This design was run with a modified .lib file in place of the original IHP SG13G2 PDK's. Gate delays, capacitances and power were changed (see the excerpt below), so these are not the results of the original IHP SG13G2. The PDK's .lef, .gds and wire RC files are unchanged.

`src/rtl/aidan_mcnay_divrem_defs.sv`:
```
// Shared definitions for the iterative divide/remainder unit.
// Holds the controller state encoding used by aidan_mcnay_itr_divrem.
package aidan_mcnay_divrem_defs;

  localparam int STATE_W = 2;

  typedef enum logic [STATE_W-1:0] {
    IDLE = 2'd0,
    CALC = 2'd1,
    DONE = 2'd2
  } state_t;

endpackage

```
`src/rtl/aidan_mcnay_divrem_step.sv`:
```
// One radix-2 restoring division iteration, purely combinational.
// Shifts the next dividend bit into the partial remainder, trial-subtracts
// the divisor and keeps or restores depending on the borrow. Kept separate
// so an unrolled or pipelined divider can chain copies of it.
module aidan_mcnay_divrem_step #(
  parameter int nbits = 16
) (
  input  logic [nbits:0]   i_rem,
  input  logic [nbits-1:0] i_quo,
  input  logic [nbits-1:0] i_divisor,
  output logic [nbits:0]   o_rem,
  output logic [nbits-1:0] o_quo
);

  logic [nbits+1:0] w_shifted;
  logic [nbits+1:0] w_diff;
  logic             w_borrow;

  // Trial subtraction; the partial remainder is always below the divisor, so
  // its top bit is 0 and the extra bit of width only carries the borrow.
  always_comb begin
    w_shifted = {i_rem, i_quo[nbits-1]};
    w_diff    = w_shifted - {2'b00, i_divisor};
    w_borrow  = w_diff[nbits+1];
    o_rem     = w_borrow ? w_shifted[nbits:0] : w_diff[nbits:0];
    o_quo     = {i_quo[nbits-2:0], ~w_borrow};
  end

endmodule

```
`src/rtl/aidan_mcnay_itr_divrem.sv`:
```
// Iterative radix-2 restoring divider returning quotient and remainder of
// opa/opb with a divide-by-zero flag, behind val/rdy streams on both sides.
// Normal operations spend exactly nbits cycles in CALC; a zero divisor goes
// straight to DONE.
// Build option: define AIDAN_MCNAY_ITR_DIVREM_EARLY_EXIT_EN to also send
// opb > opa straight to DONE (quotient 0, remainder opa).
module aidan_mcnay_itr_divrem
  import aidan_mcnay_divrem_defs::*;
#(
  parameter int nbits = 16
) (
  input  logic             clk,
  input  logic             reset,
  input  logic [nbits-1:0] opa,
  input  logic [nbits-1:0] opb,
  input  logic             istream_val,
  output logic             istream_rdy,
  output logic [nbits-1:0] quotient,
  output logic [nbits-1:0] remainder,
  output logic             div_by_zero,
  output logic             ostream_val,
  input  logic             ostream_rdy
);

  localparam int CW = $clog2(nbits) + 1;
  localparam logic [CW-1:0] LAST_ITER = CW'(nbits - 1);

`ifdef AIDAN_MCNAY_ITR_DIVREM_EARLY_EXIT_EN
  localparam bit EARLY_EXIT = 1'b1;
`else
  localparam bit EARLY_EXIT = 1'b0;
`endif

  state_t           r_state;
  state_t           w_state_next;
  logic [nbits:0]   r_rem;
  logic [nbits:0]   w_rem_next;
  logic [nbits-1:0] r_quo;
  logic [nbits-1:0] w_quo_next;
  logic [nbits-1:0] r_divisor;
  logic [nbits-1:0] w_divisor_next;
  logic [CW-1:0]    r_count;
  logic [CW-1:0]    w_count_next;
  logic             r_dbz;
  logic             w_dbz_next;

  logic [nbits:0]   w_step_rem;
  logic [nbits-1:0] w_step_quo;

  aidan_mcnay_divrem_step #(
    .nbits(nbits)
  ) u_step (
    .i_rem    (r_rem),
    .i_quo    (r_quo),
    .i_divisor(r_divisor),
    .o_rem    (w_step_rem),
    .o_quo    (w_step_quo)
  );

  // Next-state and datapath update; everything holds unless a branch says otherwise.
  always_comb begin
    w_state_next   = r_state;
    w_rem_next     = r_rem;
    w_quo_next     = r_quo;
    w_divisor_next = r_divisor;
    w_count_next   = r_count;
    w_dbz_next     = r_dbz;
    case (r_state)
      IDLE: begin
        if (istream_val) begin
          w_dbz_next = 1'b0;
          if (opb == '0) begin
            w_state_next = DONE;
            w_dbz_next   = 1'b1;
            w_quo_next   = '1;
            w_rem_next   = {1'b0, opa};
          end else if (EARLY_EXIT && (opb > opa)) begin
            w_state_next = DONE;
            w_quo_next   = '0;
            w_rem_next   = {1'b0, opa};
          end else begin
            w_state_next   = CALC;
            w_divisor_next = opb;
            w_quo_next     = opa;
            w_rem_next     = '0;
            w_count_next   = '0;
          end
        end
      end
      CALC: begin
        w_rem_next   = w_step_rem;
        w_quo_next   = w_step_quo;
        w_count_next = r_count + CW'(1);
        if (r_count == LAST_ITER) begin
          w_state_next = DONE;
        end
      end
      DONE: begin
        if (ostream_rdy) begin
          w_state_next = IDLE;
        end
      end
      default: begin
        w_state_next = IDLE;
      end
    endcase
  end

  // State and datapath registers; reset discards any operation in flight.
  always_ff @(posedge clk or negedge reset) begin
    if (!reset) begin
      r_state   <= IDLE;
      r_rem     <= '0;
      r_quo     <= '0;
      r_divisor <= '0;
      r_count   <= '0;
      r_dbz     <= 1'b0;
    end else begin
      r_state   <= w_state_next;
      r_rem     <= w_rem_next;
      r_quo     <= w_quo_next;
      r_divisor <= w_divisor_next;
      r_count   <= w_count_next;
      r_dbz     <= w_dbz_next;
    end
  end

  assign istream_rdy = (r_state == IDLE);
  assign ostream_val = (r_state == DONE);
  assign quotient    = r_quo;
  assign remainder   = r_rem[nbits-1:0];
  assign div_by_zero = r_dbz;

endmodule

```
`config.mk`:
```
export PLATFORM = ihp-sg13g2
export DESIGN_NAME = aidan_mcnay_itr_divrem
export DESIGN_NICKNAME = d
export VERILOG_FILES = /design/src/rtl/aidan_mcnay_divrem_defs.sv /design/src/rtl/aidan_mcnay_divrem_step.sv /design/src/rtl/aidan_mcnay_itr_divrem.sv
export SDC_FILE = /design/constraint.sdc
export NUM_CORES = 1
export LEC_CHECK = 0
export ABC_AREA = 1
export BUFFER_PORTS_ARGS = -buffer_cell sg13g2_buf_4
export CORE_ASPECT_RATIO = 1.5
export CORE_MARGIN = 20
export CORE_UTILIZATION = 45
export CTS_BUF_LIST = sg13g2_buf_8
export DETAILED_ROUTE_END_ITERATION = 8
export HOLD_SLACK_MARGIN = 0.05
export LIB_FILES = /design/modified/sg13g2_stdcell_typ_1p20V_25C.lib
export PLACE_DENSITY = 0.67
export SYNTH_ARGS = -nofsm -noshare
export SYNTH_HDL_FRONTEND = slang
export SYNTH_SLANG_ARGS = --single-unit
```
`constraint.sdc`:
```
create_clock -name clk -period 2.75 [get_ports clk]
set_input_delay 0.275 -clock clk [delete_from_list [all_inputs] [get_ports clk]]
set_output_delay 0.275 -clock clk [all_outputs]
set_load 0.02 [all_outputs]
```
`ihp-sg13g2_excerpts/config.mk`:
```
# Some lines of ihp-sg13g2/config.mk
# A value set with ?= is a default, which the design's own settings replace.
export DONT_USE_CELLS += \
sg13g2_lgcp_1 \
sg13g2_sighold \
sg13g2_slgcp_1 \
sg13g2_dfrbp_2
export IO_PLACER_V ?= Metal2
export IO_PLACER_H ?= Metal3
export MIN_ROUTING_LAYER    ?= Metal2
export MAX_ROUTING_LAYER    ?= Metal5
```
`ihp-sg13g2_excerpts/tech.lef`:
```
# Some lines of ihp-sg13g2/lef/sg13g2_tech.lef
LAYER Metal2
  TYPE ROUTING ;
  DIRECTION VERTICAL ;
  PITCH 0.48 ;
  WIDTH 0.20 ;
END Metal2
LAYER Metal3
  TYPE ROUTING ;
  DIRECTION HORIZONTAL ;
  PITCH 0.42 ;
  WIDTH 0.20 ;
END Metal3
LAYER Metal4
  TYPE ROUTING ;
  DIRECTION VERTICAL ;
  PITCH 0.48 ;
  WIDTH 0.20 ;
END Metal4
LAYER Metal5
  TYPE ROUTING ;
  DIRECTION HORIZONTAL ;
  PITCH 0.42 ;
  WIDTH 0.20 ;
END Metal5
# Some lines of ihp-sg13g2/lef/sg13g2_stdcell.lef
SITE CoreSite
  CLASS CORE ;
  SIZE 0.48 BY 3.78 ;
END CoreSite
```
`ihp-sg13g2_excerpts/setRC.tcl`:
```
# Some lines of ihp-sg13g2/setRC.tcl
# Resistance in kohm and capacitance in pF, per um of wire. Final timing uses extracted values instead.
set_layer_rc -layer Metal2 -resistance 2.53519E-03 -capacitance 1.69121E-04
set_layer_rc -layer Metal3 -resistance 1.54329E-03 -capacitance 1.82832E-04
set_layer_rc -layer Metal4 -resistance 6.31424E-04 -capacitance 1.66454E-04
set_layer_rc -layer Metal5 -resistance 6.84051E-04 -capacitance 8.57431E-05
set_wire_rc -signal -resistance 2.07259E-03 -capacitance 1.73072E-04
set_wire_rc -clock -resistance 2.48603E-03 -capacitance 1.44812E-04
```
`ihp-sg13g2_excerpts/modified/cells.lib`:
```
/* Modified .lib (not the original IHP SG13G2 values) */
/* An excerpt, not the whole library; the values are the modified ones that the flow read. Cells:
   for some kinds of gate, the type with the most total area after synthesis of run 1. Some cells of
   the worst setup path after layout of run 1 are included. Some of that path's arcs have their
   delay table, with only the index points near the path's slews and loads. The other tables are
   samples, cut to their first index points. Everything else is left out. */
/* /design/modified/sg13g2_stdcell_typ_1p20V_25C.lib (modified) */
library (sg13g2_stdcell_typ_1p20V_25C) {
  delay_model : table_lookup;
  capacitive_load_unit (1,pf);
  leakage_power_unit : "1pW";
  time_unit : "1ns";
  voltage_unit : "1V";
  input_threshold_pct_fall : 50;
  input_threshold_pct_rise : 50;
  nom_voltage : 1.2;
  output_threshold_pct_fall : 50;
  output_threshold_pct_rise : 50;
  slew_lower_threshold_pct_fall : 20;
  slew_lower_threshold_pct_rise : 20;
  slew_upper_threshold_pct_fall : 80;
  slew_upper_threshold_pct_rise : 80;
  power_lut_template (POWER_7x7ds1) {
    variable_1 : input_transition_time;
    variable_2 : total_output_net_capacitance;
  }
  lu_table_template (TIMING_DELAY_7x7ds1) {
    variable_1 : input_net_transition;
    variable_2 : total_output_net_capacitance;
  }
  power_lut_template (passive_POWER_7x1ds1) {
    variable_1 : input_transition_time;
  }
  cell (sg13g2_a21oi_1) {
    area : 9.072;
    cell_leakage_power : 48.0803;
    pin (Y) {
      direction : "output";
      function : "!((A1*A2)+B1)";
      max_capacitance : 0.3;
    }
    pin (A1) {
      direction : "input";
      capacitance : 0.00418935;
    }
    pin (A2) {
      direction : "input";
      capacitance : 0.00423879;
    }
    pin (B1) {
      direction : "input";
      capacitance : 0.00400082;
    }
  }
  cell (sg13g2_a21oi_2) {
    area : 14.5152;
    pin (Y) {
      direction : "output";
      function : "!((A1*A2)+B1)";
      max_capacitance : 0.6;
      timing () {
        related_pin : "A1";
        timing_sense : negative_unate;
        timing_type : combinational;
        cell_fall (TIMING_DELAY_7x7ds1) {
          index_1 ("0.0966, 0.174, 0.3294");
          index_2 ("0.001, 0.0468, 0.078");
          values ( \
            "0.0579887, 0.159851, 0.218688", \
            "0.0734054, 0.193365, 0.255591", \
            "0.0945927, 0.246489, 0.318998" \
          );
        }
      }
    }
    pin (A1) {
      direction : "input";
      capacitance : 0.00808013;
    }
    pin (A2) {
      direction : "input";
      capacitance : 0.00845159;
    }
    pin (B1) {
      direction : "input";
      capacitance : 0.00783975;
    }
  }
  cell (sg13g2_and2_1) {
    area : 9.072;
    cell_leakage_power : 119.721;
    pin (X) {
      direction : "output";
      function : "(A*B)";
      max_capacitance : 0.3;
    }
    pin (A) {
      direction : "input";
      capacitance : 0.00282224;
    }
    pin (B) {
      direction : "input";
      capacitance : 0.00281509;
    }
  }
  cell (sg13g2_and3_1) {
    area : 12.7008;
    pin (X) {
      direction : "output";
      function : "(A*B*C)";
      max_capacitance : 0.3;
      timing () {
        related_pin : "A";
        timing_sense : positive_unate;
        timing_type : combinational;
        cell_rise (TIMING_DELAY_7x7ds1) {
          index_1 ("0.0186, 0.0966, 0.174, 0.3294");
          index_2 ("0.001, 0.0234");
          values ( \
            "0.0656273, 0.120821", \
            "0.088841, 0.144407", \
            "0.10574, 0.162426", \
            "0.130271, 0.188649" \
          );
        }
      }
    }
    pin (A) {
      direction : "input";
      capacitance : 0.00281465;
    }
    pin (B) {
      direction : "input";
      capacitance : 0.002791;
    }
    pin (C) {
      direction : "input";
      capacitance : 0.00279995;
    }
  }
  cell (sg13g2_buf_1) {
    area : 7.2576;
    cell_leakage_power : 95.9758;
    pin (X) {
      direction : "output";
      function : "A";
      max_capacitance : 0.3;
      timing () {
        related_pin : "A";
        timing_sense : positive_unate;
        timing_type : combinational;
        cell_rise (TIMING_DELAY_7x7ds1) {
          index_1 ("0.0966, 0.174, 0.3294");
          index_2 ("0.0234, 0.039, 0.0648, 0.108");
          values ( \
            "0.168628, 0.217949, 0.2991, 0.435077", \
            "0.19298, 0.242208, 0.323495, 0.459291", \
            "0.229056, 0.27819, 0.359111, 0.494747" \
          );
        }
      }
    }
    pin (A) {
      direction : "input";
      capacitance : 0.00305558;
    }
  }
  cell (sg13g2_dfrbpq_1) {
    area : 48.9888;
    cell_leakage_power : 449.254;
    pin (Q) {
      direction : "output";
      function : "IQ";
      max_capacitance : 0.3;
      timing () {
        related_pin : "CLK";
        timing_sense : non_unate;
        timing_type : rising_edge;
        cell_rise (TIMING_DELAY_7x7ds1) {
          index_1 ("0.0186, 0.0966, 0.174");
          index_2 ("0.001, 0.0234, 0.039");
          values ( \
            "0.134428, 0.190538, 0.22779", \
            "0.166739, 0.223344, 0.260695", \
            "0.188815, 0.245315, 0.282657" \
          );
        }
      }
    }
    pin (CLK) {
      direction : "input";
      capacitance : 0.00351749;
      internal_power () {
        rise_power (passive_POWER_7x1ds1) {
          index_1 ("0.0186, 0.0966, 0.174");
          values ( \
            "0.0133666, 0.0128992, 0.0129311" \
          );
        }
      }
    }
    pin (D) {
      direction : "input";
      capacitance : 0.00180292;
    }
    pin (RESET_B) {
      direction : "input";
      capacitance : 0.00646006;
    }
    ff (IQ,IQN) {
      clear : "RESET_B'";
      clocked_on : "CLK";
      next_state : "D";
    }
  }
  cell (sg13g2_inv_1) {
    area : 5.4432;
    cell_leakage_power : 49.1425;
    pin (Y) {
      direction : "output";
      function : "!(A)";
      max_capacitance : 0.3;
      timing () {
        related_pin : "A";
        timing_sense : negative_unate;
        timing_type : combinational;
        cell_rise (TIMING_DELAY_7x7ds1) {
          index_1 ("0.0186, 0.0966, 0.174");
          index_2 ("0.001, 0.0234");
          values ( \
            "0.0154235, 0.0636727", \
            "0.0298751, 0.0955342", \
            "0.0370945, 0.120773" \
          );
        }
      }
      internal_power () {
        related_pin : "A";
        rise_power (POWER_7x7ds1) {
          index_1 ("0.0186, 0.0966, 0.174");
          index_2 ("0.001, 0.0234, 0.039");
          values ( \
            "0.00163984, 0.00210873, 0.00210228", \
            "0.00163935, 0.00184772, 0.00193051", \
            "0.00183751, 0.00178756, 0.00183758" \
          );
        }
      }
    }
    pin (A) {
      direction : "input";
      capacitance : 0.00401443;
    }
  }
  cell (sg13g2_mux2_1) {
    area : 18.144;
    cell_leakage_power : 201.998;
    pin (X) {
      direction : "output";
      function : "(!S*A0)+(S*A1)";
      max_capacitance : 0.3;
      timing () {
        related_pin : "A0";
        timing_sense : positive_unate;
        timing_type : combinational;
        cell_rise (TIMING_DELAY_7x7ds1) {
          index_1 ("0.0186, 0.0966");
          index_2 ("0.001, 0.0234");
          values ( \
            "0.0925374, 0.175255", \
            "0.134134, 0.217242" \
          );
        }
      }
    }
    pin (A0) {
      direction : "input";
      capacitance : 0.00291958;
    }
    pin (A1) {
      direction : "input";
      capacitance : 0.00302884;
    }
    pin (S) {
      direction : "input";
      capacitance : 0.00530283;
    }
  }
  cell (sg13g2_nand2_1) {
    area : 7.2576;
    cell_leakage_power : 34.1232;
    pin (Y) {
      direction : "output";
      function : "!(A*B)";
      max_capacitance : 0.3;
      timing () {
        related_pin : "A";
        timing_sense : negative_unate;
        timing_type : combinational;
        cell_fall (TIMING_DELAY_7x7ds1) {
          index_1 ("0.0966, 0.174, 0.3294");
          index_2 ("0.001, 0.0234");
          values ( \
            "0.0698692, 0.218591", \
            "0.08682, 0.265581", \
            "0.110001, 0.339445" \
          );
        }
      }
    }
    pin (A) {
      direction : "input";
      capacitance : 0.0034054;
    }
    pin (B) {
      direction : "input";
      capacitance : 0.00351418;
    }
  }
  cell (sg13g2_nor2_1) {
    area : 7.2576;
    cell_leakage_power : 56.388;
    pin (Y) {
      direction : "output";
      function : "!(A+B)";
      max_capacitance : 0.3;
      timing () {
        related_pin : "A";
        timing_sense : negative_unate;
        timing_type : combinational;
        cell_rise (TIMING_DELAY_7x7ds1) {
          index_1 ("0.0186, 0.0966, 0.174");
          index_2 ("0.001, 0.0234, 0.039");
          values ( \
            "0.0541128, 0.223063, 0.338878", \
            "0.0846377, 0.263212, 0.379416", \
            "0.101224, 0.298243, 0.41593" \
          );
        }
      }
    }
    pin (A) {
      direction : "input";
      capacitance : 0.00392248;
    }
    pin (B) {
      direction : "input";
      capacitance : 0.00376559;
    }
  }
  cell (sg13g2_o21ai_1) {
    area : 9.072;
    cell_leakage_power : 100.046;
    pin (Y) {
      direction : "output";
      function : "!((A1+A2)*B1)";
      max_capacitance : 0.3;
      timing () {
        related_pin : "A2";
        timing_sense : negative_unate;
        timing_type : combinational;
        cell_rise (TIMING_DELAY_7x7ds1) {
          index_1 ("0.0186, 0.0966");
          index_2 ("0.001, 0.0234");
          values ( \
            "0.0456174, 0.168764", \
            "0.06856, 0.196554" \
          );
        }
      }
      internal_power () {
        related_pin : "B1";
        rise_power (POWER_7x7ds1) {
          index_1 ("0.0186, 0.0966");
          index_2 ("0.001, 0.0234, 0.039");
          values ( \
            "0.00150174, 0.00195714, 0.00195038", \
            "0.00136574, 0.00174785, 0.0017824" \
          );
        }
      }
    }
    pin (A1) {
      direction : "input";
      capacitance : 0.00360756;
    }
    pin (A2) {
      direction : "input";
      capacitance : 0.00357444;
    }
    pin (B1) {
      direction : "input";
      capacitance : 0.0034343;
    }
  }
  cell (sg13g2_or2_1) {
    area : 9.072;
    cell_leakage_power : 55.1496;
    pin (X) {
      direction : "output";
      function : "(A+B)";
      max_capacitance : 0.3;
      timing () {
        related_pin : "B";
        timing_sense : positive_unate;
        timing_type : combinational;
        cell_rise (TIMING_DELAY_7x7ds1) {
          index_1 ("0.0186, 0.0966, 0.174");
          index_2 ("0.0234, 0.039");
          values ( \
            "0.088362, 0.120856", \
            "0.114515, 0.147119", \
            "0.131219, 0.163701" \
          );
        }
      }
    }
    pin (A) {
      direction : "input";
      capacitance : 0.00288844;
    }
    pin (B) {
      direction : "input";
      capacitance : 0.00268763;
    }
  }
  cell (sg13g2_xnor2_1) {
    area : 14.5152;
    cell_leakage_power : 91.5405;
    pin (Y) {
      direction : "output";
      function : "!(A^B)";
      max_capacitance : 0.3;
      timing () {
        related_pin : "B";
        timing_sense : non_unate;
        timing_type : combinational;
        cell_rise (TIMING_DELAY_7x7ds1) {
          index_1 ("0.0966, 0.174, 0.3294");
          index_2 ("0.001, 0.0234");
          values ( \
            "0.0942989, 0.270279", \
            "0.116484, 0.313121", \
            "0.14651, 0.388122" \
          );
        }
      }
    }
    pin (A) {
      direction : "input";
      capacitance : 0.00663371;
    }
    pin (B) {
      direction : "input";
      capacitance : 0.00600421;
    }
  }
}
```
(results with the modified .lib)
Word level (Yosys, flattened, before mapping)
Index checks and enable logic that the tools add are counted.

Add/sub/neg operators: 2. Equal/unequal tests: 7. Muxes and demuxes: 16. Bitwise gates (word level): 2. Reductions and logical operators: 8.

Operators by type and width (count): $mux W16 (3); $mux W17 (2); $pmux W17 S2 (1); $pmux W16 S2 (1); $sub A18 B16 Y18 (1); $logic_not A16 Y1 (1); $mux W5 (2); $pmux W5 S2 (1); $reduce_and A3 Y1 (3); $mux W2 (4); $ne A2 B2 Y1 const B (3); $pmux W2 S3 (1); $add A5 B1 Y5 const B (1); $eq A5 B4 Y1 const B (1); $reduce_and A2 Y1 (2); $eq A2 B1 Y1 const B (1); $eq A2 B2 Y1 const B (1); $logic_not A2 Y1 (1); $ne A2 B1 Y1 const B (1); $not A1 Y1 (2); $reduce_bool A2 Y1 (1); $mux W1 (1).

Bits in registers: 57. Input port bits: 36. Output and inout bits: 35. Word-level logic and storage cells: 41.

Logic depth before layout (Yosys ltp)
Gate-level depths: netlist of run 1.

Word-level depth: 4. Depth in mapped cells: 24. Mapped depth without buffers: 21.

Cells and area by module
Synthesis of run 1 repeated with hierarchy kept, for this count alone.

Cells, all modules: 572. Area total of the unflattened synthesis: 7311.9 sq um.

Modules (own cells, without submodules): aidan_mcnay_itr_divrem (times used 1, cells an instance 381, area an instance 5657.3 sq um, sequential area each 2792.4 sq um); aidan_mcnay_divrem_step (times used 1, cells an instance 191, area an instance 1654.7 sq um, sequential area each 0.0 sq um).

Worst setup path after synthesis of run 1
No wires, ideal clock.

Path type: reg2reg. Start: reg r_quo[15], in the netlist quotient[15]. End: reg r_rem[4]. Setup time: 0.106 ns. Arrival time: 2.008 ns. Data required time: 2.644 ns. Setup slack: 0.636 ns. Cell stages (with the launch flop): 25. Buffers on the path: 3. Period minus slack after synthesis: 2.114 ns. Path through: dfrbpq_1 > inv_2 > and2_2 > o21ai_1 > and2_2 > o21ai_1 > and3_1 > o21ai_1 > and3_1 > o21ai_1 > o21ai_1 > and3_1 > o21ai_1 > o21ai_1 > a21oi_2 > o21ai_1 > and2_1 > buf_4 > or2_1 > buf_8 > buf_8 > nand2_1 > inv_1 > or2_1 > a21oi_1.

Cells in the longest elaborated chain, start to end: 3.

RTL lines: from (decl) (line aidan_mcnay_itr_divrem.sv:38) `logic [nbits-1:0] r_quo;`; from (signal assigned) (line aidan_mcnay_itr_divrem.sv:121) `r_quo <= w_quo_next;`; $sub A18 B16 Y18 (line aidan_mcnay_divrem_step.sv:23) `w_diff = w_shifted - {2'b00, i_divisor};`; $mux W17 (line aidan_mcnay_divrem_step.sv:25) `o_rem = w_borrow ? w_shifted[nbits:0] : w_diff[nbits:0];`; $pmux W17 S2 (line aidan_mcnay_itr_divrem.sv:68) `case (r_state)`; to (signal assigned) (line aidan_mcnay_itr_divrem.sv:120) `r_rem <= w_rem_next;`; to (decl) (line aidan_mcnay_itr_divrem.sv:36) `logic [nbits:0] r_rem;`.

Every way passes these cells. A chain may end at the register's enable or synchronous reset.

Final worst setup path of run 1
Start: reg r_rem[1]. End: reg r_rem[3].

Cells in the longest elaborated chain, start to end: 3.

RTL lines (line): $sub A18 B16 Y18 (aidan_mcnay_divrem_step.sv:23); $mux W17 (aidan_mcnay_divrem_step.sv:25); $pmux W17 S2 (aidan_mcnay_itr_divrem.sv:68).

Every way passes these cells.

The excerpt's cells in the synthesized netlist of run 1
Cells by type: dfrbpq_1 (count 57, total area 2792.4 sq um); o21ai_1 (count 93, total area 843.7 sq um); inv_1 (count 76, total area 413.7 sq um); nand2_1 (count 56, total area 406.4 sq um); a21oi_1 (count 44, total area 399.2 sq um); nor2_1 (count 47, total area 341.1 sq um); buf_1 (count 31, total area 225.0 sq um); and2_1 (count 16, total area 145.2 sq um); xnor2_1 (count 8, total area 116.1 sq um); and3_1 (count 8, total area 101.6 sq um); or2_1 (count 9, total area 81.6 sq um); mux2_1 (count 4, total area 72.6 sq um); a21oi_2 (count 1, total area 14.5 sq um); types not in the excerpt (13) (count 42, total area 477.2 sq um); total (count 492, total area 6430.2 sq um).

Slew, load and delay along the final worst setup path of run 1
Loads are pin plus wire capacitance. Wire resistance can move a delay away from a plain table lookup.

Path type: reg2reg. Launch clock arrival: 0.2898 ns.

Arcs: dfrbpq_1 (pins CLK->Q, edges rise->rise, wire delay to the input 0.0000 ns, input transition 0.0336 ns, fanout 5, load 0.0290 pF, arc delay 0.2100 ns, output arrival 0.4998 ns); xnor2_1 (pins B->Y, edges rise->rise, wire delay to the input 0.0005 ns, input transition 0.1061 ns, fanout 2, load 0.0119 pF, arc delay 0.1841 ns, output arrival 0.6844 ns); and2_2 (pins B->X, edges rise->rise, wire delay to the input 0.0001 ns, input transition 0.1650 ns, fanout 3, load 0.0165 pF, arc delay 0.1232 ns, output arrival 0.8077 ns); o21ai_1 (pins A2->Y, edges rise->fall, wire delay to the input 0.0001 ns, input transition 0.0384 ns, fanout 3, load 0.0128 pF, arc delay 0.0752 ns, output arrival 0.8831 ns); and3_1 (pins A->X, edges fall->fall, wire delay to the input 0.0001 ns, input transition 0.0841 ns, fanout 2, load 0.0103 pF, arc delay 0.0830 ns, output arrival 0.9661 ns); o21ai_1 (pins A2->Y, edges fall->rise, wire delay to the input 0.0002 ns, input transition 0.0319 ns, fanout 2, load 0.0082 pF, arc delay 0.0895 ns, output arrival 1.0558 ns); and3_1 (pins A->X, edges rise->rise, wire delay to the input 0.0001 ns, input transition 0.0910 ns, fanout 2, load 0.0099 pF, arc delay 0.1092 ns, output arrival 1.1650 ns); o21ai_1 (pins A2->Y, edges rise->fall, wire delay to the input 0.0001 ns, input transition 0.0420 ns, fanout 3, load 0.0153 pF, arc delay 0.0847 ns, output arrival 1.2498 ns); o21ai_1 (pins A2->Y, edges fall->rise, wire delay to the input 0.0002 ns, input transition 0.0811 ns, fanout 2, load 0.0100 pF, arc delay 0.1153 ns, output arrival 1.3653 ns); and3_1 (pins A->X, edges rise->rise, wire delay to the input 0.0000 ns, input transition 0.1053 ns, fanout 2, load 0.0117 pF, arc delay 0.1174 ns, output arrival 1.4827 ns); o21ai_1 (pins A2->Y, edges rise->fall, wire delay to the input 0.0001 ns, input transition 0.0473 ns, fanout 2, load 0.0121 pF, arc delay 0.0755 ns, output arrival 1.5584 ns); o21ai_1 (pins A2->Y, edges fall->rise, wire delay to the input 0.0001 ns, input transition 0.0704 ns, fanout 3, load 0.0188 pF, arc delay 0.1614 ns, output arrival 1.7198 ns); a21oi_2 (pins A1->Y, edges rise->fall, wire delay to the input 0.0002 ns, input transition 0.1676 ns, fanout 3, load 0.0162 pF, arc delay 0.1115 ns, output arrival 1.8315 ns); o21ai_1 (pins A2->Y, edges fall->rise, wire delay to the input 0.0002 ns, input transition 0.0793 ns, fanout 1, load 0.0045 pF, arc delay 0.0833 ns, output arrival 1.9149 ns); and2_1 (pins A->X, edges rise->rise, wire delay to the input 0.0000 ns, input transition 0.0676 ns, fanout 5, load 0.0233 pF, arc delay 0.1133 ns, output arrival 2.0283 ns); or2_1 (pins B->X, edges rise->rise, wire delay to the input 0.0003 ns, input transition 0.0751 ns, fanout 7, load 0.0374 pF, arc delay 0.1362 ns, output arrival 2.1648 ns); buf_1 (pins A->X, edges rise->rise, wire delay to the input 0.0001 ns, input transition 0.1176 ns, fanout 8, load 0.0406 pF, arc delay 0.2292 ns, output arrival 2.3941 ns); nand2_1 (pins A->Y, edges rise->fall, wire delay to the input 0.0007 ns, input transition 0.1928 ns, fanout 1, load 0.0049 pF, arc delay 0.1220 ns, output arrival 2.5168 ns); and2_1 (pins B->X, edges fall->fall, wire delay to the input 0.0000 ns, input transition 0.0892 ns, fanout 1, load 0.0052 pF, arc delay 0.0765 ns, output arrival 2.5933 ns); o21ai_1 (pins A2->Y, edges fall->rise, wire delay to the input 0.0001 ns, input transition 0.0206 ns, fanout 1, load 0.0029 pF, arc delay 0.0567 ns, output arrival 2.6501 ns).

Arrival time: 2.6501 ns. Data required time: 2.9325 ns. Setup slack: 0.2824 ns.

(results with the modified .lib)
==> impl.org, run 1 <==
** Critical path
- CP max FO :: 8
- Together, buffers and inverters on the worst path number 1.
- Delay of the slowest critical-path stage :: 230 ps
- Critical Path Most Common Cell :: sg13g2_o21ai_1
- At the worst endpoint, the arrival time is 2650 ps.
- The worst setup path is of the flop to flop kind.
- Kind of cell adding the most delay to the critical path :: simple AND/OR/NAND/NOR gates
- Critical path depth :: 19
- The signal on the critical path passes through xnor2_1 -> and2_2 -> o21ai_1 -> and3_1 -> o21ai_1 -> and3_1 -> o21ai_1 -> o21ai_1 -> and3_1 -> o21ai_1 -> o21ai_1 -> a21oi_2 -> o21ai_1 -> and2_1 -> or2_1 -> buf_1 -> nand2_1 -> and2_1 -> o21ai_1.
- Kind of end point of the critical path :: flop
- Worst-case reg-to-reg path depth :: 19
- Critical-path top delay cell :: sg13g2_buf_1
- At the worst endpoint, the required time is 2930 ps.
- STA classifies the critical path startpoint as a flop.

** Run status
- Status :: finished, violations left
- Failing checks :: fanout limit

** Routing
- In the detailed route, the total length drawn on Metal4 is 618 µm.
- Via density per instance :: 5.690
- The routed layout has 3,306 vias.
- Detailed routing placed a total of 5.386 mm of wire on Metal3.
- Detailed-route wire length per cell :: 23.11 µm
- Once detail routing completed, the nets flagged for antenna violations numbered 0.
- WL final :: 13.43 mm
- Drt first pass iters :: 4
- Number of DRC violations after detailed routing :: 0
- For this block, wires on Metal2 add up to 7.384 mm.
- The first routing iteration left 210 violations.

** Clock tree
- Clock transition at the register clock pins on the worst setup and hold paths after CTS :: 40 ps
- H-tree level count :: 4
- Number of hold buffers added after CTS :: 0
- CTS sink count :: 57
- Number of gates resized after cts :: 0
- At the later pin of the worst-skew pair, clock insertion delay measures 290 ps.
- In this run the post-CTS setup repair buffer count came out at 0.
- Maximum root-to-sink buffer count :: 2
- CTS placed an instance of sg13g2_buf_8 at the clock tree root.
- Cts bufs inserted :: 17
- CTS tree :: done

** STA
- The smallest clock period supported by the final layout is computed as 2468 ps.
- Final setup slack of the worst path :: 282.4 ps
- Max Freq :: 405.3 MHz
- Max-fanout violation count :: 1
- For the final database, setup skew stands at 7.136 ps.
- For the final routed database, the setup TNS stands at 0 ps.
- Setup violations remaining at the end of the flow were counted as 0.
- Portion of the clock cycle consumed by the worst path in the final layout :: 89.73%
- Setup repair after global routing left no endpoint under its margin.
- Count of final max-slew check failures :: 0
- Final hold violation count :: 0
- For the pin with the worst max-slew slack, the measured transition is between 400 and 500 ps.
- The worst pin sits at a relative slew slack of between 80 and 90%.

** Placement
- Placer Congestion :: approximately 0.54
- Before CTS, the worst setup slack after placement is 331.2 ps.
- PortBufs :: 70
- Post-detailed-placement half-perimeter wirelength :: roughly 11 mm

** Global route
- Global-route wire length before repair :: between 20 and 25 mm
- Routing layer with the top usage in global route :: Metal2
- The initial antenna violation count was 0.
- Global-route usage over all layers :: 7.560%
- Metal3 usage in global routing :: 10.56%
- Summed over all layers, the global routing overflow is 0.
- Entering global routing, the biggest net connects 17 pins.
- The number of global-route vias before repair was ~3,300.
- Global routing consumed, on the Metal4 layer, less than 1% of the routing resources.
- In the global route stage, Metal2 resource usage came out at 21.08%.

** Layout
- Most frequent cells in the layout :: 93 x sg13g2_o21ai_1, 83 x sg13g2_inv_1, 70 x sg13g2_buf_4, 57 x sg13g2_dfrbpq_1, 56 x sg13g2_nand2_1
- Commonest non-fill, non-tap cell in the layout :: sg13g2_o21ai_1
- Final Util :: 55.64%
- The layout has around 850 filler cells.
- The post-route netlist has between 10% and 20% of its cells at a drive strength greater than 1.
- # nets final :: 612
- Area growth from synthesis to layout :: 21.11%
- Ant diodes :: 0

** Hold path
- The worst hold path belongs to the class input pin to flop.
- Depth of the worst hold-timing path :: 3

** Synth
- For this run, the number of Yosys warnings is 1.
- The share of the Yosys chip area taken by registers is around 43%.
- Avg Synthesized Cell Area :: 13.07 µm²
- Post-Synthesis Cell Area :: approximately 0.0064 mm²
- Cells after Synth :: 492
- In this run, synthesis produced a sequential element count of 57.
- Nets in the synthesized netlist :: between 500 and 600
- After synthesis, the netlist uses 26 different library cells.

** Die
- Die Footprint :: 0.02565 mm²
- Site row count :: 38
- Count of pins on the block boundary :: 71
- The flow inserted 0 tap cells.
- Height of the chip :: 186.4 µm
- The core region is 0.01400 mm².
- The floorplan step set the die width to 137.6 µm.
- Starting utilization of the core area :: between 40% and 50%

** Power
- Cell Pwr Density :: 745.0 mW/mm²
- For this design the static power due to leakage is 303.2 nW.
- Worst IR drop on VDD :: 8.424 mV

** Run
- Max cap viols :: 0
worst paths after layout:
| path | start | endpoint | slack (ps) |
|---|---|---|---|
| setup reg to reg | r_rem[1]$_DFFE_PN0P_ | r_rem[3]$_DFFE_PN0P_ | 280 |
| hold / removal | opb[5] | r_divisor[5]$_DFFE_PN0P_ | 160 |
| hold reg to reg | div_by_zero$_DFFE_PN0P_ | div_by_zero$_DFFE_PN0P_ | 260 |
| setup / recovery | r_rem[1]$_DFFE_PN0P_ | r_rem[3]$_DFFE_PN0P_ | 280 |
| max in group asynchronous | reset | r_rem[12]$_DFFE_PN0P_ | 1870 |
| min in group asynchronous | reset | r_rem[2]$_DFFE_PN0P_ | 470 |
Yosys cell counts:
master           instances  area share [%]
sg13g2_a21o_1            6             1.2
sg13g2_a21oi_1          44             6.2
sg13g2_a21oi_2           1            0.23
sg13g2_and2_1           16             2.3
sg13g2_and2_2            2            0.34
sg13g2_and3_1            8             1.6
sg13g2_buf_1            31             3.5
sg13g2_buf_4             2            0.45
sg13g2_buf_8             3             1.1
sg13g2_dfrbpq_1         57              43
sg13g2_inv_1            76             6.4
sg13g2_inv_2             2            0.23
sg13g2_mux2_1            4             1.1
sg13g2_nand2_1          56             6.3
sg13g2_nand2_2           1            0.17
sg13g2_nand2b_1          4            0.56
sg13g2_nand3_1           2            0.28
sg13g2_nor2_1           47             5.3
sg13g2_nor2_2            1            0.17
sg13g2_nor2b_1           7            0.99
sg13g2_nor3_1            7            0.99
sg13g2_nor4_1            3            0.51
sg13g2_o21ai_1          93              13
sg13g2_or2_1             9             1.3
sg13g2_xnor2_1           8             1.8
sg13g2_xor2_1            2            0.45
cell type report:
class | count | area, µm² | area share (%)
clock buffer | 17 | 401.0 | 5.149
multi-input combinational | 321 | 2885 | 37.05
clock inverter | 7 | 38.10 | 0.4893
inverter | 78 | 428.2 | 5.499
sequential | 57 | 2792 | 35.86
timing repair buffer | 101 | 1243 | 15.96
per-stage QoR:
stage	power, W	hold WS (ps)	instances	cell area, µm²
6_report	0.005802	162.8	581	7787
5_1_grt	0.006159	138.4	581	7787
4_1_cts	0.005836	146.5	581	7787
3_5_place_dp	0.004782	256.0	557	7348
3_3_place_gp	0.004744	252.8	557	7348
2_1_floorplan	0.004140	243.2	492	6430
routing by layer:
layer / part of all wire, % / vias up
Metal5: 0.27 / -
Metal4: 4.6 / 5
Metal3: 40 / 89
Metal2: 55 / 1436
Metal1: - / 1776
power breakdown:
group          switching, W  internal, W
registers          0.000231      0.00202
clock network      0.000301     0.000732
logic               0.00138      0.00114
worst register-to-register path, stage by stage (launching register included):
cell and delay (ps):
sg13g2_dfrbpq_1 210, sg13g2_xnor2_1 180, sg13g2_and2_2 120, sg13g2_o21ai_1 80
sg13g2_and3_1 80, sg13g2_o21ai_1 90, sg13g2_and3_1 110, sg13g2_o21ai_1 80
sg13g2_o21ai_1 120, sg13g2_and3_1 120, sg13g2_o21ai_1 80, sg13g2_o21ai_1 160
sg13g2_a21oi_2 110, sg13g2_o21ai_1 80, sg13g2_and2_1 110, sg13g2_or2_1 140
sg13g2_buf_1 230, sg13g2_nand2_1 120, sg13g2_and2_1 80, sg13g2_o21ai_1 60
state kept, by name (all words and copies together), names as in the netlist:
name,count
div_by_zero,1
quotient,16
r_count,5
r_divisor,16
r_rem,17
r_state,2
cell families (layout without fill, tap and decap cells):
| group | Yosys count | after routing | share of synthesized area [%] |
|---|---|---|---|
| compound gates | 144 | 144 | 20.74 |
| buf+inv | 114 | 203 | 11.71 |
| mux | 4 | 4 | 1.129 |
| flops | 57 | 57 | 43.43 |
| xor+xnor | 10 | 10 | 2.257 |
| simple gates | 163 | 163 | 20.74 |
(Power assumes the default switching activity.)
==> run 2, diff against run 1 <==
--- a/config.mk
+++ b/config.mk
@@ -10,8 +10,9 @@
 export CORE_ASPECT_RATIO = 1.5
 export CORE_MARGIN = 20
 export CORE_UTILIZATION = 45
-export CTS_BUF_LIST = sg13g2_buf_8
+export CTS_BUF_LIST = sg13g2_buf_2
 export DETAILED_ROUTE_END_ITERATION = 8
+export GPL_ROUTABILITY_DRIVEN = 0
 export HOLD_SLACK_MARGIN = 0.05
 export LIB_FILES = /design/modified/sg13g2_stdcell_typ_1p20V_25C.lib
 export PLACE_DENSITY = 0.67
(results with the modified .lib)
==> run 2 against run 1 <==
Compared with the run above: the flow still finishes with violations (fanout limit); combinational power up 2%; worst setup slack better by 1.2 ps; via count up 3.5%; hold slack worse by 51 ps; largest cell class unchanged; highest routed layer is now Metal4.
==> impl.org, run 2 (synthesis results as in run 1) <==
** STA
- The highest attainable clock frequency was 405.5 MHz (about the same).
- Final TNS setup :: 0 ps (unchanged)
- Number of setup violations in the final report :: 0 (unchanged)
- Count of final max-slew check failures :: 0 (unchanged)
- The transition time of the tightest slew-check pin was 428.4 ps (-1.546 ps).
- Final Skew :: 10.96 ps (+3.827 ps)
- The number of max-fanout violations in the final report was 1 (unchanged).
- The remaining max-slew budget at the tightest pin was 82.91% (about the same).
- Final hold violation count :: 0 (unchanged)
- The minimum clock period was 2466 ps (-1.194 ps).
- Portion of the clock cycle consumed by the worst path in the final layout :: 89.69% (about the same)
- Setup repair after global routing left no endpoint under its margin.

** Clock tree
- Number of gates resized after cts :: 0 (unchanged)
- The level count of the clock H-tree came to 4 (unchanged).
- The clock-pin slew on the worst setup and hold paths is 70 ps (+30 ps).
- Worst-Skew Late Latency :: 420 ps (+130 ps)
- TritonCTS built the clock tree.
- The number of buffers added by the clock tree synthesis step was 17 (unchanged).
- Number of hold buffers added after CTS :: 23 (+23)
- CTS sink count :: 57 (unchanged)
- The tree is rooted in a sg13g2_buf_2.
- The post-CTS setup buffer count was 0 (unchanged).
- Maximum root-to-sink buffer count :: 2 (unchanged)

** Routing
- The total routed wirelength is 13.86 mm (+3.2%).
- The total via count after detailed routing is 3,422 (+3.5%).
- Drt first pass iters :: 4 (unchanged)
- Number of DRC violations after detailed routing :: 0 (unchanged)
- Count of nets left with antenna violations after detail routing :: 0 (unchanged)
- The number of vias per cell after detailed routing is 5.610 (-1.4%).
- The DRC marker count from the first detailed-route iteration came to 202 (-3.8%).
- The average routed wire per standard cell was 22.72 µm (-1.7%).

** Die
- Starting utilization of the core area :: 45.94% (unchanged)
- Count of pins on the block boundary :: 71 (unchanged)
- Die Footprint :: 0.02565 mm² (unchanged)
- The die span in x came to 137.6 µm (unchanged).
- The area inside the core boundary came to 0.01400 mm² (unchanged).
- The number of tapcells came to 0 (unchanged).
- Site row count :: 38 (unchanged)
- The height of the die was 186.4 µm (unchanged).

** Critical path
- For this design, the slowest cell found on the critical path is sg13g2_dfrbpq_1.
- CP max FO :: 8 (unchanged)
- Worst setup path startpoint :: r_rem[0]$_DFFE_PN0P_
- STA classifies the critical path endpoint as a flop.
- The cell that appears most often on the critical path is sg13g2_o21ai_1.
- The critical path goes through inv_2 -> and2_1 -> o21ai_1 -> and2_2 -> o21ai_1 -> and3_1 -> o21ai_1 -> and3_1 -> o21ai_1 -> o21ai_1 -> and3_1 -> o21ai_1 -> o21ai_1 -> a21oi_2 -> o21ai_1 -> and2_1 -> or2_1 -> buf_1 -> nand2_1 -> inv_1 -> or2_1 -> a21oi_1.
- Req. time, crit path :: 3070 ps (+140 ps)
- Startpoint kind of the worst setup timing path :: flop
- Kind of critical path :: flop to flop
- The largest stage delay on the critical path came to 230 ps (about the same).
- Launching point of the worst reg2reg path :: r_rem[0]$_DFFE_PN0P_
- The arrival time of the worst setup path came to 2790 ps (+140 ps).

** Power
- The relative contribution of combinational cells to total power came to 48.3% (+4.8 points).
- The share of total power consumed by net switching is 34.88% (+1.9 points).
- Clock network fraction of total power :: 9.5% (-8.3 points)
- Worst IR drop on VDD :: 7.591 mV (-9.9%)
- The static leakage came to 297.4 nW (-1.9%).
- The power dissipated by switching net loads came to 0.001848 W (-3.4%).
- The part of the power in registers is 42.1% (+3.4 points).
- The power density over the cells came to 659.0 mW/mm² (-12%).
- The overall power of the completed layout is 0.005298 W (-8.7%).
- The cell internal power dissipation came to 0.003450 W (-11%).

** Layout
- Fraction of layout cells with a size suffix above 1 :: 16.72% (+0.37 points)
- Ranked by flip-flop count, first place goes to r_rem.
- Number of flip-flops under the largest register name :: 17 (unchanged)
- The filler cell count in the final layout is 819 (-3.3%).
- Ant diodes :: 0 (unchanged)
- Commonest non-fill, non-tap cell in the layout :: sg13g2_o21ai_1
- Most frequent cells in the layout :: 93 x sg13g2_o21ai_1, 76 x sg13g2_inv_1, 70 x sg13g2_buf_4, 57 x sg13g2_dfrbpq_1, 56 x sg13g2_nand2_1
- The area growth from synthesis to layout is 25.03%.
- # nets final :: 641 (+4.7%)

** Global route
- The first-pass GRT wire length was 21.66 mm (+2.5%).
- Number of antenna violations at the first check in global routing :: 0 (unchanged)
- Largest net degree at the start of global routing :: 17 (unchanged)
- Via count of the first global-routing pass :: 3,359 (+1.6%)
- The total routing resource utilization after global routing was 7.726% (+0.17 points).
- The total grt overflow came to 0 (unchanged).

** Hold path
- In this run the most critical hold path is launched from opa[2].
- The path class of the tightest hold or removal check is input pin to flop.

** Run status
- The final reports fail on fanout limit.
- Status :: finished, violations left

** Placement
- Post-detailed-placement half-perimeter wirelength :: 10.92 mm (unchanged)
- The count of buffers inserted at the top-level ports was 70 (unchanged).

** Run
- Max cap viols :: 0 (unchanged)
==> run 2: stage by stage <==
step                setup slack, ps  utilization [%]  instance area, µm²  hold slack (ps)  std cells
CTS                           324.4            56.74                7942            51.70        604
global placement              462.9            52.50                7348            252.8        557
floorplan                     636.4                -                6430            243.2        492
finish                        283.6            57.44                8040            111.6        610
global route                  62.36            57.44                8040            52.70        610
detailed placement            331.2            52.50                7348            256.0        557
==> run 2: path summary, 6_finish.rpt <==
check	endpoint	slack [ps]	cells after the start
max reg2reg	r_rem[12]$_DFFE_PN0P_	280	22
min in group asynchronous	quotient[3]$_DFFE_PN0P_	340	2
max	r_rem[12]$_DFFE_PN0P_	280	22
min reg2reg	r_divisor[5]$_DFFE_PN0P_	270	2
min	quotient[2]$_DFFE_PN0P_	110	3
max in group asynchronous	r_rem[11]$_DFFE_PN0P_	2010	3
==> run 2: layer usage <==
metal / vias to the layer above / routed length, µm / global-route usage (%)
Metal5: - / 0 / 0
Metal2: 1517 / 7988 / 21.92
Metal4: 0 / 384 / 0.1317
Metal3: 74 / 5487 / 10.52
Metal1: 1831 / - / -
==> run 2: layout make-up <==
| class | count | area [µm²] | area share (%) |
|---|---|---|---|
| inverter | 78 | 428.2 | 5.326 |
| timing repair buffer | 130 | 1716 | 21.35 |
| clock buffer | 24 | 217.7 | 2.708 |
| sequential | 57 | 2792 | 34.73 |
| multi-input combinational | 321 | 2885 | 35.88 |
==> run 2: critical path: cells and delay by family, from the launching register on <==
family / cells / cell delay (ps)
AND/OR/NAND/NOR: 9 / 900
flip-flops: 1 / 230
buffers and inverters: 3 / 310
AO/OA/AOI/OAI: 10 / 960
==> run 2: power by group through the flow <==
stage	Clock, W	Combinational (W)	Sequential [W]
after CTS	0.000515	0.00256	0.00224
after floorplan	0	0.00190	0.00224
after global placement	0	0.00248	0.00226
after detailed placement	0	0.00252	0.00226
after global routing	0.000550	0.00283	0.00227
final	0.000506	0.00256	0.00223
==> run 3, diff against run 2 <==
--- a/config.mk
+++ b/config.mk
@@ -11,10 +11,12 @@
 export CORE_MARGIN = 20
 export CORE_UTILIZATION = 45
 export CTS_BUF_LIST = sg13g2_buf_2
+export CTS_CLUSTER_SIZE = 7
 export DETAILED_ROUTE_END_ITERATION = 8
 export GPL_ROUTABILITY_DRIVEN = 0
 export HOLD_SLACK_MARGIN = 0.05
 export LIB_FILES = /design/modified/sg13g2_stdcell_typ_1p20V_25C.lib
+export MAX_ROUTING_LAYER = Metal4
 export PLACE_DENSITY = 0.67
 export SYNTH_ARGS = -nofsm -noshare
 export SYNTH_HDL_FRONTEND = slang
(results with the modified .lib)
==> run 3 against run 2 <==
Compared with the run above: the flow still finishes with violations (fanout limit); cell count unchanged; first-iteration DRC count is 1.5% lower; combinational power about the same; clock skew fell by 1.9 ps; critical path type unchanged; critical endpoint unchanged.
==> impl.org, run 3 (synthesis results as in run 1) <==
** Die
- Height of the chip :: 186.4 µm (unchanged)
- Die Footprint :: 0.02565 mm² (unchanged)
- Tapcells :: 0 (unchanged)
- The number of I/O pins was 71 (unchanged).
- Starting utilization of the core area :: 45.94% (unchanged)
- The area inside the core boundary came to 0.01400 mm² (unchanged).
- Horizontal die dimension :: 137.6 µm (unchanged)
- The number of standard-cell rows in the floorplan is 38 (unchanged).

** Clock tree
- The level count of the clock H-tree was 4 (unchanged).
- The buffer levels on the longest clock path came to 2 (unchanged).
- Clock transition at the register clock pins on the worst setup and hold paths after CTS :: 70 ps (about the same)
- CTS tree :: done
- CTS root buf :: sg13g2_buf_2
- CTS sink count :: 57 (unchanged)
- The clock insertion delay at the later pin of the skew report came to 410 ps (about the same).
- The number of buffers added by the clock tree synthesis step came to 17 (unchanged).

** STA
- Portion of the clock cycle consumed by the worst path in the final layout :: 89.70% (about the same)
- The worst setup skew after layout came to 9.093 ps (-1.871 ps).
- WHS :: 114.2 ps (+2.606 ps)
- Setup repair after global routing left no endpoint under its margin.
- Final TNS setup :: 0 ps (unchanged)
- Max-fanout violation count :: 1 (unchanged)
- Final hold violation count :: 0 (unchanged)
- Max Freq :: 405.4 MHz (about the same)
- The transition time of the tightest slew-check pin came to 426.0 ps (-2.393 ps).
- Final min period :: 2467 ps (+0.4780 ps)
- Number of setup violations in the final report :: 0 (unchanged)
- The number of pins exceeding their max-slew limit in the final report is 0 (unchanged).
- Tightest slew margin relative to the limit :: 83.01% (+0.095 points)

** Routing
- Detailed-route wire length per cell :: 22.71 µm (about the same)
- Amount of wire on Metal3 after detailed routing :: 5.461 mm (-0.47%)
- Via density per instance :: 5.630 (+0.35%)
- The number of detailed-routing iterations run before antenna repair is 4 (unchanged).
- The final routed DRC violation total is 0 (unchanged).
- Initial DRC count :: 199 (-1.5%)
- Routed length on Metal2 :: 7.942 mm (-0.58%)
- Count of nets left with antenna violations after detail routing :: 0 (unchanged)
- WL final :: 13.86 mm (about the same)
- The total via count after detailed routing came to 3,434 (+0.35%).
- Metal4 wire length :: 452 µm (+18%)

** Critical path
- Startpoint kind of the worst setup timing path :: flop
- Kind of critical path :: flop to flop
- Worst path arrival time :: 2790 ps (about the same)
- The data required time of the critical path came to 3070 ps (about the same).
- STA classifies the critical path endpoint as a flop.
- CP max FO :: 8 (unchanged)

** Layout
- The proportion of layout cells with a drive suffix above 1 was 16.72% (unchanged).
- The flip-flop count of the largest register, all copies and words added was 17 (unchanged).
- The net count reported at finish came to 641 (unchanged).
- Final cell count without fillers :: 610 (unchanged)
- In the layout the commonest cells are 93 x sg13g2_o21ai_1, 76 x sg13g2_inv_1, 70 x sg13g2_buf_4, 57 x sg13g2_dfrbpq_1, 56 x sg13g2_nand2_1.
- The count of antenna diodes in the layout came to 0 (unchanged).
- Count of fill cells added during filler insertion :: 819 (unchanged)
- Area growth from synthesis to layout :: 25.03% (unchanged)
- Commonest non-fill, non-tap cell in the layout :: sg13g2_o21ai_1
- Top reg by flops :: r_rem

** Placement
- Post-detailed-placement half-perimeter wirelength :: 10.92 mm (unchanged)
- Number of placed cells counting well taps :: 557 (unchanged)
- PortBufs :: 70 (unchanged)

** Global route
- Number of antenna violations at the first check in global routing :: 0 (unchanged)
- Largest net degree at the start of global routing :: 17 (unchanged)
- The total routing resource utilization after global routing is 10.78% (+3.1 points).
- The first-pass GRT wire length is 21.65 mm (about the same).
- The total grt overflow was 0 (unchanged).
- The number of global-route vias before repair is 3,392 (+0.98%).

** Hold path
- Worst Hold Class :: input pin to flop

** Power
- The power density over the cells came to 659.0 mW/mm² (about the same).
- Worst IR drop on VDD :: 7.589 mV (about the same)
- The static leakage is 297.4 nW (unchanged).

** Run status
- The run finished, with violations left.
- Failing checks :: fanout limit

** Run
- Max cap viols :: 0 (unchanged)
-- run 3: cell counts in the layout (fill, tap and decap cells not counted) --
Identical to the previous run, type by type.
-- run 3: area by class of cell --
class                      count  area [µm²]  area share (%)
clock buffer                  24       217.7           2.708
sequential                    57        2792           34.73
timing repair buffer         130        1716           21.35
inverter                      78       428.2           5.326
multi-input combinational    321        2885           35.88
-- run 3: report_power, final --
group | switching [W] | total (W) | internal, W
logic | 0.00138 | 0.00256 | 0.00118
registers | 0.000231 | 0.00223 | 0.00200
clock network | 0.000233 | 0.000505 | 0.000272
-- run 3: path summary, 6_finish.rpt --
check | slack, ps | endpoint | from | depth (start not counted)
min reg2reg | 270 | r_divisor[5]$_DFFE_PN0P_ | r_divisor[5]$_DFFE_PN0P_ | 2
max in group asynchronous | 2000 | r_rem[11]$_DFFE_PN0P_ | reset | 3
min | 110 | quotient[2]$_DFFE_PN0P_ | opa[2] | 3
max | 280 | r_rem[12]$_DFFE_PN0P_ | r_rem[0]$_DFFE_PN0P_ | 22
max reg2reg | 280 | r_rem[12]$_DFFE_PN0P_ | r_rem[0]$_DFFE_PN0P_ | 22
min in group asynchronous | 350 | quotient[3]$_DFFE_PN0P_ | reset | 2
-- run 3: worst max-delay path, cell delays in order (launching register included) --
cell and delay [ps]:
sg13g2_dfrbpq_1 220, sg13g2_inv_2 40, sg13g2_and2_1 60, sg13g2_o21ai_1 110, sg13g2_and2_2 110, sg13g2_o21ai_1 80, sg13g2_and3_1 80, sg13g2_o21ai_1 90
sg13g2_and3_1 110, sg13g2_o21ai_1 80, sg13g2_o21ai_1 110, sg13g2_and3_1 110, sg13g2_o21ai_1 80, sg13g2_o21ai_1 160, sg13g2_a21oi_2 110, sg13g2_o21ai_1 90
sg13g2_and2_1 110, sg13g2_or2_1 130, sg13g2_buf_1 220, sg13g2_nand2_1 120, sg13g2_inv_1 40, sg13g2_or2_1 50, sg13g2_a21oi_1 50
-- run 3: per-layer routing --
layer,GRT usage (%),vias up,part of all wire [%]
Metal2,21.53,1518,57
Metal1,-,1831,-
Metal4,0.1317,0,3.3
Metal3,10.71,85,39
Metal5,-,-,0
-- run 3: repair_timing --
item | 4_1_cts | 5_1_grt
endpoints found under the hold margin | 23 | 7
setup buffers | 0 | 0
gates resized for setup | 0 | 0
setup endpoints to repair | 0 | 0
hold buffers | 23 | 6
-- run 3: per-stage QoR --
step,power [W],util (%),area [µm²],setup slack [ps]
6_report,0.005298,57.44,8040,283.1
3_3_place_gp,0.004744,52.50,7348,462.9
3_5_place_dp,0.004782,52.50,7348,331.2
2_1_floorplan,0.004140,-,6430,636.4
5_1_grt,0.005650,57.44,8040,61.53
4_1_cts,0.005311,56.74,7942,324.4
